File: config.mk
export PLATFORM = asap7
export DESIGN_NAME = symbol_byte_sender
export DESIGN_NICKNAME = d
export VERILOG_FILES = /design/src/rtl/symbol_byte_sender.sv
export SDC_FILE = /design/constraint.sdc
export NUM_CORES = 1
export LEC_CHECK = 0
export BUFFER_PORTS_ARGS = -buffer_cell BUFx4_ASAP7_75t_R
export CAP_MARGIN = 5
export CORE_UTILIZATION = 30
export CORNER = WC
export CTS_BUF_LIST = BUFx4_ASAP7_75t_R
export DETAILED_ROUTE_END_ITERATION = 12
export GPL_ROUTABILITY_DRIVEN = 0
export GPL_TIMING_DRIVEN = 0
export PLACE_DENSITY = 0.52
export SYNTH_ARGS = -nofsm -noshare
export SYNTH_HDL_FRONTEND = slang
export SYNTH_SLANG_ARGS = --single-unit
File: constraint.sdc
# times in ps, capacitances in fF
create_clock -name clk -period 570 [get_ports clk]
set_input_delay 28.5 -clock clk [delete_from_list [all_inputs] [get_ports clk]]
set_output_delay 28.5 -clock clk [all_outputs]
set_load 0.5 [all_outputs]
File: src/rtl/symbol_byte_sender.sv
// symbol_byte_sender
// Encodes a 2-bit display symbol into the line byte understood by the receive
// side digit decoder and offers bursts of such bytes to the UART transmitter
// over a valid/ready handshake, with a fixed idle gap between bytes.

module symbol_byte_sender #(
  parameter int GAP_CYCLES = 16
) (
  input  logic       clk,
  input  logic       reset,
  input  logic       start,
  input  logic [1:0] sym,
  input  logic       seq,
  input  logic [2:0] rpt,
  output logic [7:0] tx_data,
  output logic       tx_valid,
  input  logic       tx_ready,
  output logic       busy,
  output logic       done
);

  typedef enum logic [1:0] {
    ST_IDLE = 2'd0,
    ST_SEND = 2'd1,
    ST_GAP  = 2'd2
  } state_t;

  localparam logic [7:0] GAP_LOAD = 8'(GAP_CYCLES);

  state_t     state_r, state_s;
  logic [1:0] idx_r, idx_s;
  logic       seq_r, seq_s;
  logic [2:0] rem_r, rem_s;
  logic [7:0] gap_r, gap_s;
  logic [7:0] data_r, data_s;
  logic       valid_r, valid_s;
  logic       busy_r, busy_s;
  logic       done_r, done_s;

  // Symbol code to line byte; the 2-bit index makes any other byte impossible.
  function automatic logic [7:0] enc(input logic [1:0] code);
    logic [7:0] byte_v;
    case (code)
      2'd0:    byte_v = 8'hAA;
      2'd1:    byte_v = 8'h55;
      2'd2:    byte_v = 8'hCC;
      2'd3:    byte_v = 8'h89;
      default: byte_v = 8'hAA;
    endcase
    return byte_v;
  endfunction

  // Next-state and next-output computation; every output is registered.
  always_comb begin
    state_s = state_r;
    idx_s   = idx_r;
    seq_s   = seq_r;
    rem_s   = rem_r;
    gap_s   = gap_r;
    data_s  = data_r;
    valid_s = valid_r;
    busy_s  = busy_r;
    done_s  = 1'b0;
    case (state_r)
      ST_IDLE: begin
        if (start) begin
          idx_s   = sym;
          seq_s   = seq;
          rem_s   = rpt;
          gap_s   = 8'd0;
          data_s  = enc(sym);
          valid_s = 1'b1;
          busy_s  = 1'b1;
          state_s = ST_SEND;
        end else begin
          data_s  = 8'h00;
          valid_s = 1'b0;
          busy_s  = 1'b0;
        end
      end
      ST_SEND: begin
        if (tx_ready) begin
          if (rem_r == 3'd0) begin
            // Last byte accepted: finish the burst with a single done pulse.
            data_s  = 8'h00;
            valid_s = 1'b0;
            busy_s  = 1'b0;
            done_s  = 1'b1;
            state_s = ST_IDLE;
          end else begin
            rem_s   = rem_r - 3'd1;
            idx_s   = seq_r ? (idx_r + 2'd1) : idx_r;
            gap_s   = GAP_LOAD;
            valid_s = 1'b0;
            busy_s  = 1'b1;
            state_s = ST_GAP;
          end
        end else begin
          // Back-pressure: hold the offered byte unchanged.
          valid_s = 1'b1;
          busy_s  = 1'b1;
        end
      end
      ST_GAP: begin
        // Reaching zero on this edge re-enters SEND so the gap is exactly
        // GAP_LOAD cycles of tx_valid low.
        if (gap_r <= 8'd1) begin
          gap_s   = 8'd0;
          data_s  = enc(idx_r);
          valid_s = 1'b1;
          busy_s  = 1'b1;
          state_s = ST_SEND;
        end else begin
          gap_s   = gap_r - 8'd1;
          valid_s = 1'b0;
          busy_s  = 1'b1;
        end
      end
      default: begin
        state_s = ST_IDLE;
        idx_s   = 2'd0;
        seq_s   = 1'b0;
        rem_s   = 3'd0;
        gap_s   = 8'd0;
        data_s  = 8'h00;
        valid_s = 1'b0;
        busy_s  = 1'b0;
      end
    endcase
  end

  // State and output registers; reset abandons any burst in progress.
  always_ff @(posedge clk or negedge reset) begin
    if (!reset) begin
      state_r <= ST_IDLE;
      idx_r   <= 2'd0;
      seq_r   <= 1'b0;
      rem_r   <= 3'd0;
      gap_r   <= 8'd0;
      data_r  <= 8'h00;
      valid_r <= 1'b0;
      busy_r  <= 1'b0;
      done_r  <= 1'b0;
    end else begin
      state_r <= state_s;
      idx_r   <= idx_s;
      seq_r   <= seq_s;
      rem_r   <= rem_s;
      gap_r   <= gap_s;
      data_r  <= data_s;
      valid_r <= valid_s;
      busy_r  <= busy_s;
      done_r  <= done_s;
    end
  end

  assign tx_data  = data_r;
  assign tx_valid = valid_r;
  assign busy     = busy_r;
  assign done     = done_r;

endmodule

==> impl_metrics.py, run 1 <==
metrics = {
    "run_status": {
        "outcome": "completed",
    },
    "global_route": {
        "first_global_vias": 1367,
        "track_usage": 0.0440,
        "overflow": 0,
        "grt_pass1_wl_um": 623,
        "grt_max_degree": 25,
    },
    "detailed_routing": {
        "detail-route-antenna-nets": 0,
        "wl_m2_um": 164,
        "drt-initial-drc-count": 40,
        "vias_per_cell": 5.68,
        "via_count": 1470,
        "m3_length_um": 188,
        "wl_per_cell_um": 1.49,
        "routed_wl_um": 385,
        "routed-wl-m4_um": 19,
        "drt_pass1_iterations": 4,
        "drc": 0,
    },
    "place": {
        "portBuffers": 20,
        "placed_area_um2": 26.0,
        "dpl.hpwl_um": 298,
    },
    "clocking": {
        "htreeDepth": 1,
        "clk_latency_ps": 76,
        "cts_buffers": 3,
        "post-cts-setup-buffer-count": 0,
        "clockBufferDepth": 2,
        "clock-root-buffer": "BUFx4",
        "cts.sinks": 24,
        "cts.clk_slew.worst_paths_ps": 39,
        "cts_tree": "built",
    },
    "setup_path": {
        "worstPathMaxFanout": 10,
        "reg2reg_depth": 5,
        "cp-end-kind": "flip-flop",
        "crit_chain": "BUFx2 -> NAND2x1 -> OAI21x1 -> NAND2x1 -> OA21x2",
        "critPathLaunchType": "flip-flop",
        "rrSetupSlack_ps": 164,
        "arrival_ps": 460,
        "critPathKind": "reg -> reg",
        "cp_slowest_cell": "DFFASRHQNx1",
        "slowest_delay_ps": 117,
        "path_common_cell": "NAND2x1",
        "required_ps": 624,
    },
    "logic_synthesis": {
        "yosys_warnings": 1,
        "synth_area_per_cell_um2": 0.142,
        "syn_inst": 149,
        "ys_ff_latch": 24,
        "synth_seq_area_share": 0.429,
        "ys_types": 35,
        "syn-cell-area_um2": 21.2,
        "ys_async_sr_fraction": 1.00,
        "synth_ff_type": "DFFASRHQNx1",
    },
    "final_layout": {
        "drive_above_1_share": 0.357,
        "num_antenna_cells": 0,
        "area.growth.synth_to_final_pct": 25.4,
        "final_nets": 210,
        "fin_area_um2": 26.6,
    },
    "timing": {
        "finalHoldViolations": 0,
        "worstMarginPinSlew_ps": 166,
        "clock.fmax_mhz": 2460,
        "skew_ps": 3.78,
        "slew_viol_final": 0,
        "rsz0062_at_grt": "no",
        "finalSetupTns_ps": 0,
        "maxSlewHeadroom": 0.481,
        "period_share": 0.712,
        "period_needed_ps": 406,
        "setup_viol": 0,
    },
    "floorplanning": {
        "die-area_um2": 108,
        "fp-row-count": 30,
        "boundaryPins": 21,
        "core_area_um2": 67.8,
        "die_height_um": 10.4,
        "initial_core_util": 0.312,
        "die_width_um": 10.4,
    },
    "hold_path": {
        "min_path_cells": 4,
        "min_path_type": "in -> reg",
    },
    "power": {
        "p_clk_frac": 0.375,
        "total_power_mw": 0.0522,
        "ir_drop_mv": 0.695,
        "intPower_mw": 0.0377,
        "switchingPower_mw": 0.0141,
        "p_sw_frac": 0.270,
        "pwr_density_cell_nw_per_um2": 1960,
        "seq_power_share": 0.541,
        "leakagePower_nw": 339,
        "p_comb_frac": 0.084,
    },
    "job": {
        "max_cap_viol_count": 0,
    },
}
-- state kept, by name (all words and copies together) (netlist names) --
name and flops:
busy 1, done 1, gap_r 8, idx_r 2
rem_r 3, seq_r 1, state_r 2, tx_data 5
tx_valid 1
-- cells in the mapped netlist, types with 4 or more instances --
library cell,count,share of area
OAI22x1,4,0.028
AOI21x1,4,0.022
AND3x1,7,0.029
NAND2x1,12,0.050
INVx1,21,0.043
AND2x2,5,0.021
DFFASRHQNx1,24,0.43
BUFx2,6,0.021
OA21x2,9,0.043
AO32x1,6,0.033
AO21x1,11,0.045
-- final timing paths --
| kind | end | startpoint |
|---|---|---|
| min in group asynchronous | idx_r[0] | reset |
| max reg2reg | tx_data[0] | state_r[0] |
| min | rem_r[0] | rpt[0] |
| min reg2reg | gap_r[7] | gap_r[7] |
| max | tx_data[0] | state_r[0] |
| max in group asynchronous | gap_r[0] | reset |
-- power groups by stage --
stage | sequential (mW) | combinational (mW) | clock (mW)
detailed placement | 0.0291 | 0.00410 | 0
global route | 0.0282 | 0.00468 | 0.0213
finish | 0.0282 | 0.00438 | 0.0196
floorplan | 0.0292 | 0.00170 | 0
CTS | 0.0282 | 0.00437 | 0.0202
global placement | 0.0291 | 0.00406 | 0
-- layer usage --
metal  vias to the layer above  part of all wire  GRT usage
M1                         588                 -          -
M2                         821              0.43      0.102
M3                          47              0.49     0.0849
M4                          14             0.049     0.0115
M5                           0             0.034     0.0169
M6                           0                 0          0
M7                           -                 0          0
-- cell usage in the layout (no fill, tap or decap) --
cell type | Yosys | layout
OR2x2 | 2 | 2
BUFx4 | 0 | 23
XOR2x2 | 3 | 3
OA211x2 | 1 | 1
AND2x2 | 5 | 5
OAI21x1 | 3 | 3
BUFx2 | 6 | 9
OR3x2 | 1 | 1
DFFASRHQNx1 | 24 | 24
AO211x2 | 1 | 1
OR3x1 | 3 | 3
TIEHIx1 | 1 | 24
OR4x2 | 1 | 1
AO21x1 | 11 | 11
NOR2x2 | 1 | 1
AND3x4 | 1 | 1
NAND2x1 | 12 | 12
INVx2 | 0 | 1
AO32x1 | 6 | 6
AOI22x1 | 1 | 1
AND3x1 | 7 | 7
AO22x1 | 1 | 1
BUFx3 | 1 | 1
AND4x2 | 2 | 2
AND4x1 | 2 | 2
OR4x1 | 1 | 1
NOR2x1 | 3 | 3
INVx1 | 21 | 21
AO21x2 | 3 | 3
NAND3x1 | 1 | 1
BUFx6f | 3 | 3
OA21x2 | 9 | 9
BUFx12f | 1 | 1
AOI21x1 | 4 | 4
AO33x2 | 2 | 2
OA22x2 | 1 | 1
OAI22x1 | 4 | 4
-- layout make-up --
type	count	area (µm²)
Buffer	11	1.22
Clock buffer	3	0.306
Clock inverter	1	0.0583
Fill cell	363	41.2
Inverter	21	0.919
Multi-Input combinational cell	92	9.90
Sequential cell	24	9.10
Tap cell	60	1.75
Tie cell	24	1.05
Timing Repair Buffer	23	2.26
-- critical path, delay by kind of cell (launching register included) --
kind	cells	cell delay (ps)
flops	1	117
compound gates	2	108
simple gates	2	96
buf+inv	1	61
-- metrics by stage --
| stage | hold slack, ps | instances | utilization | setup WS, ps |
|---|---|---|---|---|
| after global placement | 51.6 | 252 | 0.383 | 166 |
| final | 14.8 | 259 | 0.392 | 164 |
| after detailed placement | 52.5 | 252 | 0.383 | 167 |
| after CTS | 13.5 | 259 | 0.392 | 163 |
| after global routing | 13.6 | 259 | 0.392 | 147 |
| after floorplan | 0.252 | 172 | - | 198 |
-- logic make-up (layout without fill, tap and decap cells) --
family | count (synthesis) | in the layout | share of synthesized area
other | 1 | 24 | 0.00206
buffers and inverters | 32 | 59 | 0.101
and+or+nand+nor | 42 | 42 | 0.192
DFF | 24 | 24 | 0.429
xor gates and xnor gates | 3 | 3 | 0.0227
AOI/OAI and AO/OA | 47 | 47 | 0.253
-- timing repair --
item	in CTS	in global routing
hold buffers	3	0
endpoints found under the hold margin	25	0
resized for setup	0	0
(Power assumes the default switching activity.)
==> run 2: changes to the inputs <==
- ABC_AREA: default -> 1
- PLACE_DENSITY: 0.52 -> 0.53
- clock period: 570 -> 350 ps (I/O delays scaled with it)
==> run 2 against run 1 <==
The run now ends with negative setup slack unresolved; first-iteration DRC count fell by 73%; area after synthesis increased by 7.9%; cell count grew 12%; maximum frequency up 16%; power rose to 8.6 times the previous value; highest routed layer unchanged.
==> impl_metrics.py, run 2 <==
metrics = {
    "clocking": {
        "cts_tree": "built",
        "cts.sinks": 24,
        "htreeDepth": 1,
        "clockBufferDepth": 2,
        "cts.clk_slew.worst_paths_ps": 39,
        "cts_buffers": 3,
        "clk_latency_ps": 77,
        "clock-root-buffer": "BUFx4",
    },
    "global_route": {
        "busiest_layer": "M2",
        "grt_max_degree": 25,
        "first_global_vias": 1467,
        "overflow": 0,
        "track_usage": 0.0457,
        "use_m3": 0.0879,
        "use_m4": 0.0143,
        "grt_pass1_wl_um": 665,
        "grtUsagem2": 0.105,
    },
    "floorplanning": {
        "core_area_um2": 75.1,
        "boundaryPins": 21,
        "initial_core_util": 0.304,
        "fp-row-count": 32,
        "die-area_um2": 115,
        "die_width_um": 10.7,
        "die_height_um": 10.7,
    },
    "detailed_routing": {
        "routed_wl_um": 408,
        "drc": 0,
        "drt-initial-drc-count": 11,
        "wl_per_cell_um": 1.41,
        "vias_per_cell": 5.37,
        "detail-route-antenna-nets": 0,
        "via_count": 1552,
        "drt_pass1_iterations": 2,
    },
    "final_layout": {
        "n_fill_cell": 403,
        "fin_area_um2": 30.6,
        "final_nets": 237,
        "area.growth.synth_to_final_pct": 33.8,
        "largest_reg_flops": 8,
        "drive_above_1_share": 0.409,
        "final_common_cell": "BUFx2",
        "final_cell_mix": "BUFx2 (25), DFFASRHQNx1 (24), TIEHIx1 (24), BUFx4 (23), OAI21x1 (21)",
        "num_antenna_cells": 0,
        "top_register": "gap_r",
    },
    "logic_synthesis": {
        "synth_ff_type": "DFFASRHQNx1",
        "synth_top_area_frac": 0.398,
        "ys_types": 30,
        "synth_seq_area_share": 0.398,
        "synth_most_common_cell": "DFFASRHQNx1",
        "synthTopCellsByArea": "DFFASRHQNx1 (40%), OAI21x1 (11%), XOR2x2 (4.2%)",
        "ys_top_cells_by_count": "DFFASRHQNx1 (24), OAI21x1 (21), INVx1 (19), AND3x1 (10), NAND2x1 (9)",
        "ys_async_sr_fraction": 1.00,
        "yosys.area.top_type": "DFFASRHQNx1",
        "syn-cell-area_um2": 22.9,
        "ys_ff_latch": 24,
        "syn_inst": 151,
        "synth_area_per_cell_um2": 0.151,
        "yosys_warnings": 1,
    },
    "setup_path": {
        "critPathKind": "reg -> reg",
        "critPathLaunchType": "flip-flop",
        "cp_slowest_cell": "DFFASRHQNx1",
        "path_common_cell": "NOR2x2",
        "arrival_ps": 400,
        "crit_chain": "BUFx3 -> INVx5 -> NAND3x2 -> NAND2x2 -> NOR2x2 -> BUFx6f -> NOR2x2 -> AO21x1",
        "reg2reg_depth": 8,
        "cp-end-kind": "flip-flop",
        "worstPathMaxFanout": 6,
        "rrSetupSlack_ps": -0.002,
        "slowest_delay_ps": 91,
        "required_ps": 400,
    },
    "job": {
        "max_cap_viol_count": 0,
    },
    "place": {
        "dpl.hpwl_um": 291,
        "placed_area_um2": 27.9,
        "portBuffers": 20,
    },
    "run_status": {
        "violations": "negative setup slack",
        "outcome": "finished with violations",
    },
    "power": {
        "total_power_mw": 0.447,
        "pwr_density_cell_nw_per_um2": 14600,
        "ir_drop_mv": 3.37,
        "leakagePower_nw": 317,
    },
    "timing": {
        "maxSlewHeadroom": 0.489,
        "period_share": 1.00,
        "worstMarginPinSlew_ps": 163,
        "setup_viol": 1,
        "skew_ps": 4.77,
        "finalHoldViolations": 0,
        "fin_ws_ps": -0.00236,
        "rsz0062_at_grt": "yes",
        "period_needed_ps": 350,
        "slew_viol_final": 0,
        "clock.fmax_mhz": 2860,
    },
    "hold_path": {
        "min_path_cells": 3,
        "min_path_type": "in -> reg",
    },
}
[run 2: changes by cell type in the layout (fill, tap and decap cells not counted), moves of 5 or more]
cell,previous run,this run
OAI21x1,3,21
BUFx2,9,25
OA21x2,9,2
AO32x1,6,0
AO21x1,11,6
NAND2x2,0,5
[run 2: metal layers]
metal,part of all wire,up-vias,wire [µm]
M6,0,0,0
M1,-,619,-
M7,0,-,0
M3,0.47,65,193
M2,0.40,857,164
M4,0.088,11,36
M5,0.029,0,12
[run 2: path summary, 6_finish.rpt]
kind	startpoint	endpoint
max	state_r[0]	gap_r[0]
max reg2reg	state_r[0]	gap_r[0]
min in group asynchronous	reset	rem_r[2]
max in group asynchronous	reset	tx_data[4]
min	seq	seq_r
min reg2reg	tx_data[4]	tx_data[4]
[run 2: cell type report]
class	instances	area, µm²	area share
multi-input cells	97	11.9	0.390
flip-flops and latches	24	9.10	0.297
repair buffers	49	4.37	0.143
well taps	64	1.87	0.0610
inverters	22	1.11	0.0362
tie cells	24	1.05	0.0343
plain buffers	6	0.860	0.0281
clock buffers	3	0.306	0.0100
[run 2: report_power, final]
group	switching (mW)	total (mW)	internal (mW)
clock	0.0186	0.0308	0.0122
sequential	0.0170	0.106	0.0886
combinational	0.156	0.310	0.154
total	0.192	0.447	0.255
[run 2: logic make-up (layout without fill, tap and decap cells)]
logic type,after synthesis,count (layout),share of synthesized area
AO/OA/AOI/OAI,44,44,0.226
XOR/XNOR,7,7,0.0491
buffers and inverters,29,80,0.0925
flip-flops,24,24,0.398
other,1,24,0.00191
AND/OR/NAND/NOR,46,46,0.232
[run 2: critical path: cells and delay by family, from the launching register on]
kind / cells / cell delay, ps
buffers and inverters: 3 / 99
AND/OR/NAND/NOR: 4 / 109
flip-flops: 1 / 91
AO/OA/AOI/OAI: 1 / 22
[run 2: metrics by stage]
step	hold slack, ps	instances	TNS (ps)	utilization	setup WS, ps
5_1_grt	2.16	289	-44.6	0.407	-10.9
4_1_cts	3.69	280	0	0.397	0.618
6_report	5.11	289	-0.00236	0.407	-0.00236
2_1_floorplan	-10.7	174	-401	-	-38.0
3_3_place_gp	41.9	258	-1023	0.371	-63.9
3_5_place_dp	42.1	258	-968	0.371	-61.2
[run 2: timing repair]
action | in CTS | in global routing
endpoints found under the setup margin | 22 | 13
hold buffers | 6 | 0
setup buffers | 14 | 9
pin swaps | 8 | 9
endpoints found under the hold margin | 28 | 0
gates resized for setup | 3 | 5
